### src/rtl/uart_tx_fifo.sv
// Buffered UART transmitter: byte FIFO feeding an 8N1 serialiser, LSB first.
// Define UART_TX_PARITY_EN to insert an even-parity bit between data and stop.
module uart_tx_fifo #(
    parameter int SYS_CLK_FREQ    = 100000000,
    parameter int BAUD_RATE       = 115200,
    parameter int FIFO_DEPTH_LOG2 = 4
) (
    input  logic                       clk,
    input  logic                       rst,
    input  logic                       wr_en,
    input  logic [7:0]                 wr_data,
    output logic                       full,
    output logic                       empty,
    output logic [FIFO_DEPTH_LOG2:0]   count,
    output logic                       busy,
    output logic                       tx
);

    localparam int CLKS_PER_BIT = SYS_CLK_FREQ / BAUD_RATE;
    localparam int DEPTH        = 1 << FIFO_DEPTH_LOG2;
    localparam int CNT_W        = $clog2(CLKS_PER_BIT);
    localparam logic [CNT_W-1:0]         BAUD_LAST  = CNT_W'(CLKS_PER_BIT - 1);
    localparam logic [FIFO_DEPTH_LOG2:0] COUNT_FULL = (FIFO_DEPTH_LOG2 + 1)'(DEPTH);

    typedef enum logic [2:0] {
        S_IDLE   = 3'd0,
        S_START  = 3'd1,
        S_DATA   = 3'd2,
`ifdef UART_TX_PARITY_EN
        S_PARITY = 3'd4,
`endif
        S_STOP   = 3'd3
    } state_t;

`ifdef UART_TX_PARITY_EN
    function automatic logic even_parity(input logic [7:0] d);
        return ^d;
    endfunction
`endif

    logic [7:0]                 r_mem [DEPTH];
    logic [FIFO_DEPTH_LOG2-1:0] r_wr_ptr;
    logic [FIFO_DEPTH_LOG2-1:0] r_rd_ptr;
    logic [FIFO_DEPTH_LOG2:0]   r_count;
    logic                       r_full;
    logic                       r_empty;
    state_t                     r_state;
    logic [CNT_W-1:0]           r_baud_cnt;
    logic [2:0]                 r_bit_idx;
    logic [7:0]                 r_shift;
    logic                       r_tx;
    logic                       r_busy;

    state_t                     w_state_nxt;
    logic [CNT_W-1:0]           w_baud_nxt;
    logic [2:0]                 w_bit_nxt;
    logic [2:0]                 w_bit_inc;
    logic [7:0]                 w_shift_nxt;
    logic                       w_tx_nxt;
    logic                       w_pop;
    logic                       w_wr_acc;
    logic                       w_baud_end;
    logic [FIFO_DEPTH_LOG2:0]   w_count_nxt;

    assign w_wr_acc   = wr_en & ~r_full;
    assign w_baud_end = (r_baud_cnt == BAUD_LAST);
    assign w_bit_inc  = r_bit_idx + 3'd1;

    // Next-state, line value and pop request for the serialiser FSM.
    always_comb begin
        w_state_nxt = r_state;
        w_baud_nxt  = r_baud_cnt + CNT_W'(1);
        w_bit_nxt   = r_bit_idx;
        w_shift_nxt = r_shift;
        w_tx_nxt    = r_tx;
        w_pop       = 1'b0;
        case (r_state)
            S_IDLE: begin
                w_baud_nxt = '0;
                if (!r_empty) begin
                    w_pop       = 1'b1;
                    w_shift_nxt = r_mem[r_rd_ptr];
                    w_tx_nxt    = 1'b0;
                    w_state_nxt = S_START;
                end else begin
                    w_tx_nxt    = 1'b1;
                    w_state_nxt = S_IDLE;
                end
            end
            S_START: begin
                if (w_baud_end) begin
                    w_baud_nxt  = '0;
                    w_bit_nxt   = 3'd0;
                    w_tx_nxt    = r_shift[0];
                    w_state_nxt = S_DATA;
                end else begin
                    w_state_nxt = S_START;
                end
            end
            S_DATA: begin
                if (w_baud_end) begin
                    w_baud_nxt = '0;
                    if (r_bit_idx == 3'd7) begin
`ifdef UART_TX_PARITY_EN
                        w_tx_nxt    = even_parity(r_shift);
                        w_state_nxt = S_PARITY;
`else
                        w_tx_nxt    = 1'b1;
                        w_state_nxt = S_STOP;
`endif
                    end else begin
                        w_bit_nxt = w_bit_inc;
                        w_tx_nxt  = r_shift[w_bit_inc];
                    end
                end else begin
                    w_state_nxt = S_DATA;
                end
            end
`ifdef UART_TX_PARITY_EN
            S_PARITY: begin
                if (w_baud_end) begin
                    w_baud_nxt  = '0;
                    w_tx_nxt    = 1'b1;
                    w_state_nxt = S_STOP;
                end else begin
                    w_state_nxt = S_PARITY;
                end
            end
`endif
            S_STOP: begin
                if (w_baud_end) begin
                    w_baud_nxt = '0;
                    // Chain straight into the next start bit when data is waiting.
                    if (!r_empty) begin
                        w_pop       = 1'b1;
                        w_shift_nxt = r_mem[r_rd_ptr];
                        w_tx_nxt    = 1'b0;
                        w_state_nxt = S_START;
                    end else begin
                        w_tx_nxt    = 1'b1;
                        w_state_nxt = S_IDLE;
                    end
                end else begin
                    w_state_nxt = S_STOP;
                end
            end
            default: begin
                w_baud_nxt  = '0;
                w_tx_nxt    = 1'b1;
                w_state_nxt = S_IDLE;
            end
        endcase
    end

    // FIFO occupancy update from accepted writes and pops.
    always_comb begin
        w_count_nxt = r_count;
        case ({w_wr_acc, w_pop})
            2'b10:   w_count_nxt = r_count + 1'b1;
            2'b01:   w_count_nxt = r_count - 1'b1;
            default: w_count_nxt = r_count;
        endcase
    end

    // Storage array; contents are qualified by the pointers, so no reset needed.
    always_ff @(posedge clk) begin
        if (w_wr_acc) begin
            r_mem[r_wr_ptr] <= wr_data;
        end
    end

    // FIFO pointers, occupancy and flags.
    always_ff @(posedge clk or posedge rst) begin
        if (rst) begin
            r_wr_ptr <= '0;
            r_rd_ptr <= '0;
            r_count  <= '0;
            r_full   <= 1'b0;
            r_empty  <= 1'b1;
        end else begin
            if (w_wr_acc) begin
                r_wr_ptr <= r_wr_ptr + 1'b1;
            end
            if (w_pop) begin
                r_rd_ptr <= r_rd_ptr + 1'b1;
            end
            r_count <= w_count_nxt;
            r_full  <= (w_count_nxt == COUNT_FULL);
            r_empty <= (w_count_nxt == '0);
        end
    end

    // Serialiser state, counters and registered line outputs.
    always_ff @(posedge clk or posedge rst) begin
        if (rst) begin
            r_state    <= S_IDLE;
            r_baud_cnt <= '0;
            r_bit_idx  <= 3'd0;
            r_shift    <= 8'd0;
            r_tx       <= 1'b1;
            r_busy     <= 1'b0;
        end else begin
            r_state    <= w_state_nxt;
            r_baud_cnt <= w_baud_nxt;
            r_bit_idx  <= w_bit_nxt;
            r_shift    <= w_shift_nxt;
            r_tx       <= w_tx_nxt;
            r_busy     <= (w_state_nxt != S_IDLE);
        end
    end

    assign full  = r_full;
    assign empty = r_empty;
    assign count = r_count;
    assign busy  = r_busy;
    assign tx    = r_tx;

endmodule

### config.mk
export PLATFORM = asap7
export DESIGN_NAME = uart_tx_fifo
export DESIGN_NICKNAME = d
export VERILOG_FILES = /design/src/rtl/uart_tx_fifo.sv
export SDC_FILE = /design/constraint.sdc
export NUM_CORES = 1
export LEC_CHECK = 0
export BUFFER_PORTS_ARGS = -buffer_cell BUFx2_ASAP7_75t_R
export CAP_MARGIN = 20
export CORE_MARGIN = 3
export CORE_UTILIZATION = 55
export CORNER = WC
export CTS_BUF_LIST = BUFx8_ASAP7_75t_R
export DETAILED_ROUTE_END_ITERATION = 8
export PLACE_DENSITY = 0.74
export SLEW_MARGIN = 20
export SYNTH_ARGS = -nofsm -noshare
export SYNTH_HDL_FRONTEND = slang
export SYNTH_SLANG_ARGS = --single-unit
### constraint.sdc
# times in ps, capacitances in fF
create_clock -name clk -period 1175 [get_ports clk]
set_input_delay 58.75 -clock clk [delete_from_list [all_inputs] [get_ports clk]]
set_output_delay 58.75 -clock clk [all_outputs]
set_load 1 [all_outputs]
==> out/metrics.cfg, run 1 <==
[global_routing]
grt_pass1_vias = 6889
grt_overflow = 0
grt_pass1_wl_mm = 3.62
gr-usage-all-layers = 0.0639
grt_max_degree = 92

[pwr]
leakage_nw = 1430
vdd_drop_max_uv = 1600
power_density_nw_per_um2 = 4320
power_mw = 0.547

[cells_and_area]
fillers = 1113
multi_input_area_sq_um = 57.4
num-nets-final = 964
drive_above_1_share = 0.240
area_growth_pct = 5.59
antennaDiodeCount = 0
ff_latch_area_sq_um = 52.5

[floorplan]
dieArea_sq_um = 431
core-area_sq_um = 210
row_count = 53
start_util = 0.570
die_w_um = 20.8
num_io_pins = 20
fp.dieH_um = 20.8

[setup_path]
cp_top_family = compound AO/OA/AOI/OAI gates
cp.required_ps = 1262
endpoint_kind = flop
rr_worst_depth = 10
cp_data_arrival_time_ps = 912
crit_chain = XOR2x1, OR5x1, OAI21x1, AND2x2, FAx1, AND3x1, OA211x2, AO21x1, OA211x2, OA211x2
crit_fanout = 17
slowest_delay_ps = 152
critPathLaunch = r_state[0]
path_buf_inv = 0
slowest_stage = DFFASRHQNx1
crit_type = reg -> reg
endpoint = empty
r2r-start = r_state[0]
crit_cells = 10
r2r_setup_slack_ps = 349
crit_path_start_kind = flop
cpMostUsedCell = OA211x2
reg2reg_to = empty

[timing]
fmax_ghz = 1.21
finalSetupTns_ps = 0
rsz0062_at_grt = false
hold_viol = 0
finalCritPeriodShare = 0.703
slew_violations = 0
period_minus_slack_ps = 826
skew_ps = 7.44
slew_headroom = 0.243
finalSetupViolations = 0
worstMarginPinSlew_ps = 242

[detailed_routing]
via_per_inst = 7.49
vias = 8025
drtAntennaViolNets = 0
drcViolationCount = 0
drt-total-wl_mm = 2.29
wl_m2_um = 971
drtIter0Drc = 208
wire_per_inst_um = 2.14
dr_wl_m3_mm = 1.05
firstDrtPassIters = 4
m4_length_um = 234

[placement]
gp_congestion = 0.563
hpwl_mm = 1.48
port_buffers = 19

[clock_network]
clk_latency_ps = 93
clockBufferDepth = 2
clk_pin_slew_ps = 27
cts-root-buf = BUFx8
numCtsBuffers = 17
cts.repair.resized = 0
cts_tree = done
cts_setup_buffers = 0
htreeDepth = 4
cts_num_sinks = 168

[logic_synthesis]
ys_ff_latch = 168
synth_fa_ha_area_frac = 0.00170
synthXorXnorAreaFrac = 0.0175
avgSynthCellArea_sq_um = 0.128
synth_cell_types = 30
synth_area_sq_um = 120
synthSimpleGateAreaFrac = 0.248
synth_comb_area_leader = simple AND/OR/NAND/NOR gates
synth-compound-area-share = 0.212
netlist_instances = 939
ys_seq_area_frac = 0.438
ys_warn_count = 1

[hold_path]
hp-class = in -> async

[run_status]
run_status = finished clean

[run]
drv_cap = 0

cells in the final DEF (no fill, tap or decap), drive strengths merged:
| cell | netlist | routed |
|---|---|---|
| AND2 | 16 | 16 |
| AND3 | 49 | 49 |
| AND4 | 17 | 17 |
| AND5 | 1 | 1 |
| AO21 | 93 | 93 |
| AO22 | 1 | 1 |
| AO221 | 1 | 1 |
| AO32 | 2 | 2 |
| AOI21 | 2 | 2 |
| BUF | 72 | 48 |
| CKINVDC | 0 | 1 |
| DFFASRHQN | 40 | 40 |
| DFFHQN | 128 | 128 |
| FA | 1 | 1 |
| INV | 103 | 113 |
| NAND2 | 125 | 125 |
| NAND3 | 1 | 1 |
| NOR2 | 53 | 53 |
| OA21 | 67 | 67 |
| OA211 | 75 | 75 |
| OAI21 | 8 | 8 |
| OR2 | 3 | 3 |
| OR3 | 56 | 56 |
| OR4 | 4 | 4 |
| OR5 | 7 | 7 |
| TIEHI | 1 | 40 |
| XNOR2 | 10 | 10 |
| XOR2 | 3 | 3 |
sequential cells by signal, indices dropped and copies added (netlist names):
register    flops
r_shift         8
full            1
r_baud_cnt     10
r_rd_ptr        4
r_wr_ptr        4
busy            1
empty           1
r_state         2
r_mem         128
tx              1
r_bit_idx       3
count           5
per-layer routing:
metal	up-vias	global-route usage	part of all wire
M1	3139	-	-
M2	4394	0.168	0.42
M3	453	0.117	0.46
M4	39	0.0141	0.10
M5	0	0.0115	0.012
M6	0	0	0
M7	-	0	0
worst reg2reg max path, stage by stage, from the launching register on:
cell	delay (ps)
DFFASRHQNx1	152
XOR2x1	61
OR5x1	108
OAI21x1	107
AND2x2	60
FAx1	95
AND3x1	42
OA211x2	52
AO21x1	35
OA211x2	52
OA211x2	56
power by group:
part | switching [mW] | internal, mW | total, mW
Sequential | 0.0391 | 0.229 | 0.269
Combinational | 0.0776 | 0.101 | 0.179
Clock | 0.0482 | 0.0505 | 0.0988
timing repair:
item	CTS	global route
endpoints found under the setup margin	0	0
hold buffers	1	0
hold endpoints to repair	12	0
metrics by stage:
| step | util | setup slack [ps] | cells | hold slack (ps) | instance area, sq um |
|---|---|---|---|---|---|
| after floorplan | - | 407 | 978 | 71.5 | 122 |
| after global placement | 0.576 | 366 | 1036 | 86.3 | 121 |
| after detailed placement | 0.576 | 358 | 1036 | 87.2 | 121 |
| after CTS | 0.599 | 355 | 1069 | 7.88 | 126 |
| after global routing | 0.602 | 326 | 1071 | 4.77 | 126 |
| final | 0.602 | 349 | 1071 | 8.27 | 126 |
how the worst min path moves through the flow:
stage                        endpoint  startpoint  slack [ps]  cells after the start
after floorplan           r_mem[2][3]  wr_data[3]          71                      1
after global placement       count[4]         rst          86                      2
after detailed placement     count[4]         rst          87                      2
after CTS                    count[3]         rst           8                      3
after global routing         count[3]         rst           5                      3
final                        count[3]         rst           8                      3
logic make-up after synthesis:
group,count (synthesis)
simple gates,332
xor+xnor,13
buf+inv,175
flops,168
compound gates,249
fa+ha+maj,1
other cells,1
synth_stat cells:
library cell,number,area share
AOI21x1,2,0.0019
OA211x2,75,0.073
BUFx3,1,0.00073
OR5x1,7,0.0068
AO32x1,2,0.0019
TIEHIx1,1,0.00037
FAx1,1,0.0017
NAND2x1,125,0.091
OAI21x1,8,0.0078
OR3x1,56,0.041
AO21x1,93,0.068
OR4x1,4,0.0034
XOR2x1,1,0.0015
AO22x1,1,0.0011
XOR2x2,2,0.0027
BUFx2,69,0.042
INVx1,103,0.038
DFFASRHQNx1,40,0.13
XNOR2x2,10,0.013
OA21x2,67,0.057
NOR2x1,53,0.039
AND3x1,49,0.036
NAND3x1,1,0.0013
BUFx6f,2,0.0024
AND2x2,16,0.012
DFFHQNx1,128,0.31
AND4x1,17,0.014
AO221x1,1,0.0012
AND5x1,1,0.00097
OR2x2,3,0.0022
cell type report:
class | instances | share of cell area
Tap cell | 106 | 0.0244
Timing Repair Buffer | 27 | 0.0199
Inverter | 103 | 0.0357
Multi-Input combinational cell | 595 | 0.453
Clock inverter | 11 | 0.00864
Sequential cell | 168 | 0.415
Clock buffer | 21 | 0.0290
Tie cell | 40 | 0.0138
(Power assumes the default switching activity.)
==> run 2: changes to the inputs <==
--- a/config.mk
+++ b/config.mk
@@ -12,7 +12,7 @@
 export CORNER = WC
 export CTS_BUF_LIST = BUFx8_ASAP7_75t_R
 export DETAILED_ROUTE_END_ITERATION = 8
-export PLACE_DENSITY = 0.74
+export PLACE_DENSITY = 0.76
 export SLEW_MARGIN = 20
 export SYNTH_ARGS = -nofsm -noshare
 export SYNTH_HDL_FRONTEND = slang
==> constraint.sdc (replaced) <==
# times in ps, capacitances in fF
create_clock -name clk -period 750 [get_ports clk]
set_input_delay 37.5 -clock clk [delete_from_list [all_inputs] [get_ports clk]]
set_output_delay 37.5 -clock clk [all_outputs]
set_load 1 [all_outputs]
==> run 2 against run 1 <==
Against the previous run:
- maximum frequency increased by 19%
- clock power increased by 51%
- global-route usage decreased by 0.18 points
- final cell count increased by 0.19%
- hold slack got worse by 7.9 ps
- cell area decreased by 0.44%
- clock skew decreased by 0.22 ps
- routed wire length decreased by 1.9%
- critical endpoint unchanged
- largest cell class unchanged
==> out/metrics.cfg, run 2 (same netlist as run 1, synthesis figures left out) <==
[floorplan]
dieArea_sq_um = 431
die_w_um = 20.8
start_util = 0.570
row_count = 53
fp.dieH_um = 20.8
core-area_sq_um = 210
num_io_pins = 20

[setup_path]
crit_type = reg -> reg
crit_path_start_kind = flop
slowest_delay_ps = 129
crit_chain = XOR2x1, OR5x1, OAI21x1, AND2x4, FAx1, AND3x1, OA211x2, AO21x1, OA211x2, OA211x2
cp_top_family = compound AO/OA/AOI/OAI gates
cpMostUsedCell = OA211x2
crit_fanout = 7
slowest_stage = DFFASRHQNx1
endpoint_kind = flop
cp_data_arrival_time_ps = 782
path_buf_inv = 0
cp.required_ps = 838

[detailed_routing]
dr_wl_m3_mm = 1.04
drtIter0Drc = 221
via_per_inst = 7.52
wire_per_inst_um = 2.09
vias = 8068
firstDrtPassIters = 4
drtAntennaViolNets = 0
drcViolationCount = 0
wl_m2_um = 933
drt-total-wl_mm = 2.25
m4_length_um = 243

[timing]
slew_headroom = 0.252
period_minus_slack_ps = 694
finalCritPeriodShare = 0.925
holdWs_ps = 0.344
worstMarginPinSlew_ps = 239
finalSetupViolations = 0
slew_violations = 0
skew_ps = 7.22
rsz0062_at_grt = false
hold_viol = 0
fmax_ghz = 1.44

[placement]
port_buffers = 19
dp_cells = 1040
gp_congestion = 0.561
hpwl_mm = 1.44
place_area_sq_um = 121

[cells_and_area]
finalNonFillerCells = 1073
final_common_cell = DFFHQNx1
antennaDiodeCount = 0
regMostFlops = r_mem
reg_top3 = r_mem: 128 flops, r_baud_cnt: 10 flops, r_shift: 8 flops
multi_input_area_sq_um = 57.4
mostFrequentLayoutCells = 128 x DFFHQNx1, 125 x NAND2x1, 103 x INVx1, 93 x AO21x1, 75 x OA211x2
largest_reg_flops = 128
ff_latch_area_sq_um = 52.5
drive_above_1_share = 0.242
fin_area_sq_um = 126
fillers = 1151
area_growth_pct = 5.12
num-nets-final = 966

[pwr]
vdd_drop_max_uv = 2750
leakage_nw = 1400
power_density_nw_per_um2 = 6740

[clock_network]
clockBufferDepth = 2
cts_tree = done
cts-root-buf = BUFx8
cts_num_sinks = 168
numCtsBuffers = 17
clk_pin_slew_ps = 28
cts.repair.resized = 0
htreeDepth = 4
clk_latency_ps = 93

[global_routing]
grt_max_degree = 67
grt_overflow = 0
grt_pass1_wl_mm = 3.53
gr-usage-all-layers = 0.0621
grt_pass1_vias = 6760

[run_status]
run_status = finished clean

[run]
drv_cap = 0

[hold_path]
hp-class = in -> async

run 2: cell types whose count changed in the layout (fill, tap and decap cells not counted), sizes merged:
| cell | change |
|---|---|
| BUF | -2 |
| INV | +4 |
run 2: what timing repair did:
item	in CTS	in global routing
setup buffers	0	0
endpoints found under the hold margin	19	0
hold buffers	1	0
run 2: area by class of cell:
class | count | share of cell area
Tie cell | 40 | 0.0139
Clock buffer | 17 | 0.0236
Multi-Input combinational cell | 595 | 0.456
Sequential cell | 168 | 0.417
Inverter | 103 | 0.0359
Clock inverter | 15 | 0.0119
Tap cell | 106 | 0.0245
Timing Repair Buffer | 29 | 0.0175
run 2: per-stage QoR:
stage	total power, mW	util	setup TNS, ps	setup slack [ps]
floorplan	0.680	-	-3.99	-3.99
global placement	0.702	0.578	0	66.8
detailed placement	0.705	0.578	0	59.5
CTS	0.849	0.599	0	58.2
global route	0.876	0.599	0	24.5
finish	0.849	0.599	0	56.3
run 2: routing by layer:
layer,track usage,vias to the layer above,part of all wire
M1,-,3141,-
M2,0.163,4419,0.42
M5,0.0121,2,0.013
M4,0.0128,37,0.11
M6,0,0,0.0013
M3,0.114,469,0.46
M7,0,-,0
run 2: tightest hold or removal path, stage by stage:
cell and delay, ps:
BUFx2 23, BUFx2 28, INVx2 56
run 2: worst paths after layout:
| kind | startpoint | endpoint | slack [ps] | cells after the start |
|---|---|---|---|---|
| min reg2reg | r_mem[7][5] | r_mem[7][5] | 97 | 2 |
| max | r_state[0] | empty | 56 | 10 |
| max in group asynchronous | rst | empty | 559 | 4 |
| max reg2reg | r_state[0] | empty | 56 | 10 |
| min in group clk | wr_data[0] | r_mem[0][0] | 15 | 2 |
| min | rst | full | 0.3 | 3 |
run 2: report_power, final:
part           leakage (nW)  total [mW]  switching, mW  internal [mW]
Sequential              497       0.421         0.0614          0.359
Clock                  76.7       0.149         0.0806         0.0680
Combinational           823       0.279          0.121          0.157
